[src/rtl/rejudge_entry_if.sv]
// Button inputs, command handshake and field outputs of the rejudge entry panel.
// The master modport is the entry logic; the slave modport is the panel/consumer side.
interface rejudge_entry_if;
  logic       btn_up;
  logic       btn_down;
  logic       btn_next;
  logic       btn_cancel;
  logic       cmd_ready;
  logic [1:0] player;
  logic [7:0] problemID;
  logic [7:0] score;
  logic [1:0] field_sel;
  logic       cmd_valid;

  modport master (
    input  btn_up, btn_down, btn_next, btn_cancel, cmd_ready,
    output player, problemID, score, field_sel, cmd_valid
  );

  modport slave (
    output btn_up, btn_down, btn_next, btn_cancel, cmd_ready,
    input  player, problemID, score, field_sel, cmd_valid
  );
endinterface

[src/rtl/rejudge_entry.sv]
// Four-button rejudge entry: synchronise and debounce buttons, edit player/problem/score, issue command.
// Press-to-output latency DEB_CYCLES+4 edges; command held with cmd_valid until cmd_ready, inputs ignored meanwhile.
module rejudge_entry #(
  parameter int DEB_CYCLES = 20,
  parameter int MAX_SCORE  = 99
) (
  input  logic clk,
  input  logic rst,
  rejudge_entry_if.master bus
);

  localparam int CW = $clog2(DEB_CYCLES + 1);
  localparam logic [CW-1:0] CNT_LAST  = CW'(DEB_CYCLES - 1);
  localparam logic [7:0]    SCORE_MAX = 8'(MAX_SCORE);
  localparam logic [7:0]    PROB_MAX  = 8'd99;

  // Button bit order: 0 cancel, 1 next, 2 up, 3 down (also the priority order).
  localparam int B_CANCEL = 0;
  localparam int B_NEXT   = 1;
  localparam int B_UP     = 2;
  localparam int B_DOWN   = 3;

  typedef enum logic [2:0] {
    S_PLAYER  = 3'd0,
    S_PROBLEM = 3'd1,
    S_SCORE   = 3'd2,
    S_CONFIRM = 3'd3,
    S_ISSUE   = 3'd4
  } state_t;

  logic [3:0]    raw;
  logic [3:0]    sync1_q, sync2_q;
  logic [3:0]    deb_q, deb_d, deb_prev_q;
  logic [3:0]    press_q, press_d;
  logic [CW-1:0] cnt_q [4];
  logic [CW-1:0] cnt_d [4];

  state_t     state_q, state_d;
  logic [1:0] player_q, player_d;
  logic [7:0] problem_q, problem_d;
  logic [7:0] score_q, score_d;

  assign raw = {bus.btn_down, bus.btn_up, bus.btn_next, bus.btn_cancel};

  always_comb begin
    cnt_d = cnt_q;
    deb_d = deb_q;
    for (int i = 0; i < 4; i++) begin
      if (sync2_q[i] == deb_q[i]) begin
        cnt_d[i] = '0;
      end else if (cnt_q[i] == CNT_LAST) begin
        deb_d[i] = sync2_q[i];
        cnt_d[i] = '0;
      end else begin
        cnt_d[i] = cnt_q[i] + 1'b1;
      end
    end
    press_d = deb_q & ~deb_prev_q;
  end

  always_comb begin
    state_d   = state_q;
    player_d  = player_q;
    problem_d = problem_q;
    score_d   = score_q;
    if (state_q == S_ISSUE) begin
      if (bus.cmd_ready) state_d = S_PLAYER;
    end else if (press_q[B_CANCEL]) begin
      state_d   = S_PLAYER;
      player_d  = '0;
      problem_d = '0;
      score_d   = '0;
    end else if (press_q[B_NEXT]) begin
      case (state_q)
        S_PLAYER:  state_d = S_PROBLEM;
        S_PROBLEM: state_d = S_SCORE;
        S_SCORE:   state_d = S_CONFIRM;
        default:   state_d = S_ISSUE;
      endcase
    end else if (press_q[B_UP]) begin
      case (state_q)
        S_PLAYER:  player_d  = player_q + 2'd1;
        S_PROBLEM: problem_d = (problem_q == PROB_MAX) ? 8'd0 : problem_q + 8'd1;
        S_SCORE:   score_d   = (score_q == SCORE_MAX) ? 8'd0 : score_q + 8'd1;
        default:   ;
      endcase
    end else if (press_q[B_DOWN]) begin
      case (state_q)
        S_PLAYER:  player_d  = player_q - 2'd1;
        S_PROBLEM: problem_d = (problem_q == 8'd0) ? PROB_MAX : problem_q - 8'd1;
        S_SCORE:   score_d   = (score_q == 8'd0) ? SCORE_MAX : score_q - 8'd1;
        default:   ;
      endcase
    end
  end

  always_ff @(posedge clk) begin
    if (rst) begin
      sync1_q    <= '0;
      sync2_q    <= '0;
      deb_q      <= '0;
      deb_prev_q <= '0;
      press_q    <= '0;
      cnt_q      <= '{default: '0};
      state_q    <= S_PLAYER;
      player_q   <= '0;
      problem_q  <= '0;
      score_q    <= '0;
    end else begin
      sync1_q    <= raw;
      sync2_q    <= sync1_q;
      deb_q      <= deb_d;
      deb_prev_q <= deb_q;
      press_q    <= press_d;
      cnt_q      <= cnt_d;
      state_q    <= state_d;
      player_q   <= player_d;
      problem_q  <= problem_d;
      score_q    <= score_d;
    end
  end

  assign bus.player    = player_q;
  assign bus.problemID = problem_q;
  assign bus.score     = score_q;
  assign bus.field_sel = (state_q == S_ISSUE) ? 2'd3 : state_q[1:0];
  assign bus.cmd_valid = (state_q == S_ISSUE);

endmodule

[src/flat_wrapper.sv]
// flat-port wrapper written by rule: the top's interface ports become plain ports
module rejudge_entry_flat 
#(
  parameter int DEB_CYCLES = 20,
  parameter int MAX_SCORE  = 99
)
  (clk, rst, bus_btn_up, bus_btn_down, bus_btn_next, bus_btn_cancel, bus_cmd_ready, bus_player, bus_problemID, bus_score, bus_field_sel, bus_cmd_valid);
  rejudge_entry_if bus_i ();
  input  logic clk;
  input  logic rst;
  input wire logic [$bits(bus_i.btn_up)-1:0] bus_btn_up;
  input wire logic [$bits(bus_i.btn_down)-1:0] bus_btn_down;
  input wire logic [$bits(bus_i.btn_next)-1:0] bus_btn_next;
  input wire logic [$bits(bus_i.btn_cancel)-1:0] bus_btn_cancel;
  input wire logic [$bits(bus_i.cmd_ready)-1:0] bus_cmd_ready;
  output wire logic [$bits(bus_i.player)-1:0] bus_player;
  output wire logic [$bits(bus_i.problemID)-1:0] bus_problemID;
  output wire logic [$bits(bus_i.score)-1:0] bus_score;
  output wire logic [$bits(bus_i.field_sel)-1:0] bus_field_sel;
  output wire logic [$bits(bus_i.cmd_valid)-1:0] bus_cmd_valid;
  assign bus_i.btn_up = bus_btn_up;
  assign bus_i.btn_down = bus_btn_down;
  assign bus_i.btn_next = bus_btn_next;
  assign bus_i.btn_cancel = bus_btn_cancel;
  assign bus_i.cmd_ready = bus_cmd_ready;
  assign bus_player = bus_i.player;
  assign bus_problemID = bus_i.problemID;
  assign bus_score = bus_i.score;
  assign bus_field_sel = bus_i.field_sel;
  assign bus_cmd_valid = bus_i.cmd_valid;
  rejudge_entry #(.DEB_CYCLES(DEB_CYCLES), .MAX_SCORE(MAX_SCORE)) u_core (.clk(clk), .rst(rst), .bus(bus_i));
endmodule
[config.mk]
export PLATFORM = ihp-sg13g2
export DESIGN_NAME = rejudge_entry_flat
export DESIGN_NICKNAME = d
export VERILOG_FILES = /design/src/rtl/rejudge_entry_if.sv /design/src/rtl/rejudge_entry.sv /design/src/flat_wrapper.sv
export SDC_FILE = /design/constraint.sdc
export NUM_CORES = 1
export LEC_CHECK = 0
export BUFFER_PORTS_ARGS = -buffer_cell sg13g2_buf_2
export CELL_PAD_IN_SITES_DETAIL_PLACEMENT = 0
export CELL_PAD_IN_SITES_GLOBAL_PLACEMENT = 2
export CORE_MARGIN = 20
export CORE_UTILIZATION = 43
export DETAILED_ROUTE_END_ITERATION = 8
export GPL_TIMING_DRIVEN = 0
export PLACE_DENSITY_LB_ADDON = 0.25
export SLEW_MARGIN = 10
export SYNTH_ARGS = -nofsm -noshare
export SYNTH_HDL_FRONTEND = slang
export SYNTH_SLANG_ARGS = --single-unit
[constraint.sdc]
create_clock -name clk -period 2.6 [get_ports clk]
set_input_delay 0.13 -clock clk [delete_from_list [all_inputs] [get_ports clk]]
set_output_delay 0.13 -clock clk [all_outputs]
set_load 0.02 [all_outputs]
======== After elaboration in Yosys (flattened, before gate mapping) ========
Cells that the tools add are included.
storage, ports and cells
  register bits after elaboration ......... 61
  input port bits ......................... 7
  output and inout bits ................... 21
  logic and storage cells ................. 99
operators by class
  add/sub/neg operators ................... 10
  eq/ne operators ......................... 21
  multiplexer cells ....................... 28
  bitwise operators ....................... 7
  reductions and logical operators ........ 17
operators with widths
  operator               count
  $mux W8                16
  $add A5 B1 Y5 const B  4
  $eq A5 B5 Y1 const B   4
  $ne A3 B3 Y1 const B   6
  $add A8 B1 Y8 const B  2
  $eq A8 B7 Y1 const B   2
  $logic_not A8 Y1       2
  $sub A8 B1 Y8 const B  2
  $reduce_and A5 Y1      3
  $mux W2                7
  $mux W3                4
  $reduce_or A3 Y1       4
  $reduce_and A2 Y1      5
  $pmux W3 S3            1
  $reduce_bool A3 Y1     2
  $not A1 Y1             5
  $and A4 B4 Y4          1
  $eq A1 B1 Y1           4
  $ne A2 B2 Y1 const B   2
  $not A4 Y4             1
  $eq A3 B1 Y1 const B   1
  $eq A3 B2 Y1 const B   1
  $eq A3 B3 Y1 const B   1
  $logic_not A3 Y1       1
  2 further kinds        2

======== Logic depth before layout (Yosys ltp) ========
  depth after elaboration ................. 7
  mapped depth ............................ 7
  depth with buffers taken out ............ 6

======== Worst setup path before layout ========
Ideal clock, no wire load.
  path kind ............................... register -> register
  from .................................... register u_core.score_q[0] (netlist: u_core.bus.score[0])
  to ...................................... register u_core.score_q[5] (netlist: u_core.bus.score[5])
  library setup time ...................... 118 ps
  data arrival time ....................... 1,056 ps
  data required time ...................... 2,482 ps
  path slack .............................. 1,426 ps
  cell stages (with the launch flop) ...... 7
  buffers on the path ..................... 1
  clock period less this slack ............ 1,174 ps
  path through ............................ dfrbpq_1 > buf_16 > or4_2 > nor3_2 > o21ai_1 > a221oi_1 > a21o_1
between the ends
  cells in the longest elaborated chain, start to end .. 7
  elaborated cells on any way between the ends .. 12
  classes of those cells .................. 2 x add/sub; 1 x eq/ne; 8 x mux; 1 x reduce/logical
RTL lines
  element                                            line                  source
  from (decl)                                        rejudge_entry.sv:41   logic [7:0] score_q, score_d;
  from (signal assigned)                             rejudge_entry.sv:119  score_q <= score_d;
  $sub A8 B1 Y8 or $logic_not A8 Y1 (tied branches)  rejudge_entry.sv:91   S_SCORE: score_d = (score_q == 8'd0) ? SCORE_MAX : score_q - 8'd1;
  $mux W8                                            rejudge_entry.sv:91
  $mux W8                                            rejudge_entry.sv:88   case (state_q)
  $mux W8                                            rejudge_entry.sv:87   end else if (press_q[B_DOWN]) begin
  $mux W8 *                                          rejudge_entry.sv:80   end else if (press_q[B_UP]) begin
  $mux W8 *                                          rejudge_entry.sv:73   end else if (press_q[B_NEXT]) begin
  $mux W8 *                                          rejudge_entry.sv:68   end else if (press_q[B_CANCEL]) begin
Mark *: on every way between the ends. The rest lies on a longest branch, timed or not. The select of a mux whose other input is x is not followed.
A chain may end at the register's enable or synchronous reset.

======== Worst setup path after layout ========
  from .................................... register u_core.state_q[0]
  to ...................................... register u_core.problem_q[5] (netlist: u_core.bus.problemID[5])
between the ends
  cells in the longest elaborated chain, start to end .. 3
  elaborated cells on any way between the ends .. 6
  classes of those cells .................. 4 x eq/ne; 1 x bitwise; 1 x reduce/logical
RTL lines
  element                                                      line                                                           source
  from (decl)                                                  rejudge_entry.sv:38                                            state_t state_q, state_d;
  from (signal assigned)                                       rejudge_entry.sv:116                                           state_q <= state_d;
  $eq A3 B1 Y1 or $eq A3 B3 Y1 (tied branches)                 rejudge_entry.sv:81, rejudge_entry.sv:88, rejudge_entry.sv:66
  $ne A3 B3 Y1 (no source line) or $not A1 Y1 (tied branches)  --
  $reduce_and A5 Y1 (no source line) *                         --
  to (signal assigned)                                         rejudge_entry.sv:118                                           problem_q <= problem_d;
  to (decl)                                                    rejudge_entry.sv:40                                            logic [7:0] problem_q, problem_d;
Mark *: on every way between the ends. The rest lies on a longest branch, timed or not.

==> implementation parameters <==
Parameter                              Value

Run status
  Status ... complete, but fails checks
  Violated checks ... fanout limit

Synthesis
  Most frequently used cell type in the post-synthesis netlist ... sg13g2_dfrbpq_1
  YS warnings ... 1
  Register area share after synthesis ... 50.87%
  Cell area after synthesis ... 5875 sq um
  Avg Synthesized Cell Area ... 16.60 sq um
  Top cell types by occurrence after synthesis ... sg13g2_dfrbpq_1 (61), sg13g2_nor2_1 (38), sg13g2_a21oi_1 (28)
  Gate count of the mapped netlist ... 354
  Post-synth top area share ... 50.87%
  Post-synth cell types ... 37
  Post-synthesis register bit count ... 61
  Dominant synthesized flop cell ... sg13g2_dfrbpq_1
  Area contributors post-synth ... sg13g2_dfrbpq_1 (51%), sg13g2_nor2_1 (4.7%), sg13g2_a21oi_1 (4.3%), sg13g2_o21ai_1 (4.0%), sg13g2_nor2b_1 (3.2%)
  Post-synthesis cell type with the largest combined area ... sg13g2_dfrbpq_1

Power
  Combinational fraction of design power ... 1.9%
  Leak Pwr ... 0.4085 uW
  Power density over cell area ... 286.7 nW/um^2
  Maximum VDD drop ... 0.002594 V
  Portion of total power attributed to sequential cells ... 62.6%
  Share of total power in the clock network ... 35.4%
  Switching power total ... 286.8 uW
  Cell internal pwr ... 1759 uW
  Proportion of total power due to net switching ... 14.02%

CTS
  Number of resized instances in the post-cts repair step ... 0
  Clock tree buffer depth ... 2
  Number of buffers inserted during clock tree synthesis ... 17
  Cell at the root of the clock tree ... sg13g2_buf_4
  Post CTS Setup Buffer Count ... 0
  Number of H-tree branching levels ... 4
  CTS tree ... done
  Latest clock arrival within the worst-skew pair ... 0.33 ns
  Number of sinks on the clock net ... 61
  Clock transition at path regs ... 0.03 ns

Layout
  Reg area ... 2988 sq um
  Non-Filler Cell Area, Final ... 7138 sq um
  Relative area change from synthesis to final layout ... 21.49%
  Final-stage net count ... 485
  Fill cells ... 783
  Layout cell share with drive strength beyond 1 ... 12.94%
  N_diodes ... 0
  Area of combinational cells with multiple inputs ... 2616 sq um

Timing
  Max-slew violation total from the final report ... 0
  Final Setup Violations ... 0
  Post-layout minimum cycle time ... 1.399 ns
  Ratio of final minimum period to clock period ... 53.80%
  Worst max-slew margin expressed relative to the limit ... 84.42%
  Setup repair after global routing missed its margin ... false
  Setup TNS after final layout ... 0 ns
  Final Hold Fails ... 0
  Number of max-fanout violations in the final report ... 1
  Transition at the pin with the smallest max-transition slack ... 0.3906 ns
  Fmax ... 714.9 MHz
  Final worst clock skew ... 0.006529 ns

Global routing
  Overall routing resource usage ... 5.658%
  Maximum number of pins on one net before global-route repair ... 17
  Initial antenna violation count ... 0
  Via count of the first global-routing pass ... 2707
  Congestion Overflow GR ... 0
  Wire length of the first global-routing pass ... 15.74 mm

Critical path
  Endpoint arrival time on the critical path ... 1.61 ns
  Maximum single-stage delay on the critical path ... 0.39 ns
  CP Buf/Inv Count ... 1
  Crit Path Class ... flop to flop
  Crit-path leading delay family ... simple AND/OR/NAND/NOR gates
  Critical Path End Type ... flop
  Crit path launch type ... flop
  Ordered cell list for the critical path ... buf_1, nor2b_1, nand4_1, nor4_1, o21ai_1, nand2_1
  Slowest library cell on the worst path ... sg13g2_nand4_1
  Worst path required time ... 2.81 ns
  Critical path peak fanout ... 8

Placed design
  Port Buf Inserts ... 26
  Hpwl dp ... 7.254 mm
  Routability cong. ... 0.5034
  Area after detailed placement ... 6648 sq um

Route
  Top sig layer ... Metal5
  Initial DRT Pass Iterations ... 4
  Total number of vias ... 2659
  Post-route ant nets ... 0
  Total Metal3 wirelength after detailed routing ... 4.278 mm
  Metal4 routed WL ... 144 um
  Wire length per cell after detailed routing ... 20.21 um
  DRC violation count after routing ... 0
  DRT Metal2 WL ... 5.250 mm
  Routed via count divided by cell count ... 5.551
  Total wire length ... 9.679 mm
  DRC marker count from the first detailed-route iteration ... 152

Floorplanning
  Floorplan core area ... 13230 sq um
  Die span in x ... 156.9 um
  Number of ports placed on the die boundary ... 28
  Effective utilization at floorplan ... 44.42%
  Area of the die ... 24610 sq um
  Inserted tap cell count ... 0
  Site row count ... 30
  Die height ... 156.9 um

Run
  Number of max-capacitance violations reported ... 0

Worst hold path
  Worst min-delay path category ... primary input to flop
==> routing by layer <==
layer   vias to the layer above  global-route usage [%]
Metal1                     1477                       -
Metal2                     1136                   14.23
Metal5                        -                       0
Metal3                       43                   9.010
Metal4                        3                       0
==> kinds of logic (layout without fill, tap and decap cells) <==
| logic type | count (synthesis) | after routing | share of synthesized area, % |
|---|---|---|---|
| compound gates | 73 | 73 | 12.41 |
| xor+xnor | 18 | 18 | 4.447 |
| buf+inv | 31 | 96 | 4.478 |
| flops | 61 | 61 | 50.87 |
| mux | 4 | 4 | 1.235 |
| other cells | 1 | 61 | 0.1235 |
| simple gates | 166 | 166 | 26.44 |
==> power by group through the flow <==
stage / clock network (uW) / registers, uW / logic, uW
finish: 725 / 1280 / 39.5
global route: 786 / 1280 / 44.7
CTS: 749 / 1280 / 38.8
detailed placement: 0 / 1290 / 34.1
global placement: 0 / 1290 / 33.7
floorplan: 0 / 1290 / 25.0
==> timing repair <==
| item | 4_1_cts | 5_1_grt |
|---|---|---|
| setup endpoints to repair | 0 | 0 |
| hold buffers | 5 | 0 |
| endpoints found under the hold margin | 5 | 0 |
==> stage by stage <==
step / instances / utilization [%] / total power, uW / hold slack [ns] / worst slack, ns
after floorplan: 414 / - / 1318 / 0.2144 / 1.426
after global placement: 440 / 49.49 / 1328 / 0.2187 / 1.294
after detailed placement: 454 / 50.26 / 1328 / 0.2215 / 1.225
after CTS: 479 / 53.96 / 2069 / 0.007857 / 1.215
after global routing: 479 / 53.96 / 2112 / 0.009599 / 1.063
final: 479 / 53.96 / 2047 / 0.01595 / 1.201
==> final timing paths <==
check	from	to	slack, ns	cells after the start
max	u_core.state_q[0]	u_core.bus.problemID[5]	1.20	6
min	rst	u_core.deb_prev_q[3]	0.02	2
max reg2reg	u_core.state_q[0]	u_core.bus.problemID[5]	1.20	6
min reg2reg	u_core.deb_prev_q[1]	u_core.press_q[1]	0.23	1
==> flip-flops by register name, indices dropped and copies added (netlist names) <==
signal / cells
u_core.cnt_q: 20
u_core.bus.problemID: 8
u_core.bus.score: 8
u_core.deb_prev_q: 4
u_core.deb_q: 4
u_core.press_q: 4
u_core.sync1_q: 4
u_core.sync2_q: 4
u_core.state_q: 3
u_core.bus.player: 2
==> worst register-to-register path: cells and delay by family (launching register included) <==
family                 cells  stage delay, ns
flip-flops                 1            0.18
AND/OR/NAND/NOR            4            0.87
buffers and inverters      1            0.15
AO/OA/AOI/OAI              1            0.09
==> layout make-up <==
type | count | area share [%]
flip-flops and latches | 61 | 41.87
plain buffers | 14 | 2.389
inverters | 17 | 1.296
tie cells | 61 | 6.202
clock inverters | 3 | 0.2288
clock buffers | 17 | 5.491
repair buffers | 45 | 5.872
multi-input cells | 261 | 36.65
==> layout by cell type, fill, tap and decap left out, types with 11 or more instances in the layout <==
cell | netlist | final
sg13g2_buf_1 | 5 | 19
sg13g2_nor3_1 | 19 | 19
sg13g2_a21oi_1 | 28 | 28
sg13g2_nand2_1 | 14 | 14
sg13g2_inv_1 | 17 | 20
sg13g2_o21ai_1 | 26 | 26
sg13g2_nor2_1 | 38 | 38
sg13g2_buf_2 | 5 | 31
sg13g2_nand3_1 | 15 | 15
sg13g2_buf_8 | 0 | 16
sg13g2_nor2b_1 | 21 | 21
sg13g2_tiehi | 1 | 61
sg13g2_xnor2_1 | 11 | 11
sg13g2_dfrbpq_1 | 61 | 61
No activity file was read; power rests on OpenSTA's default activity.
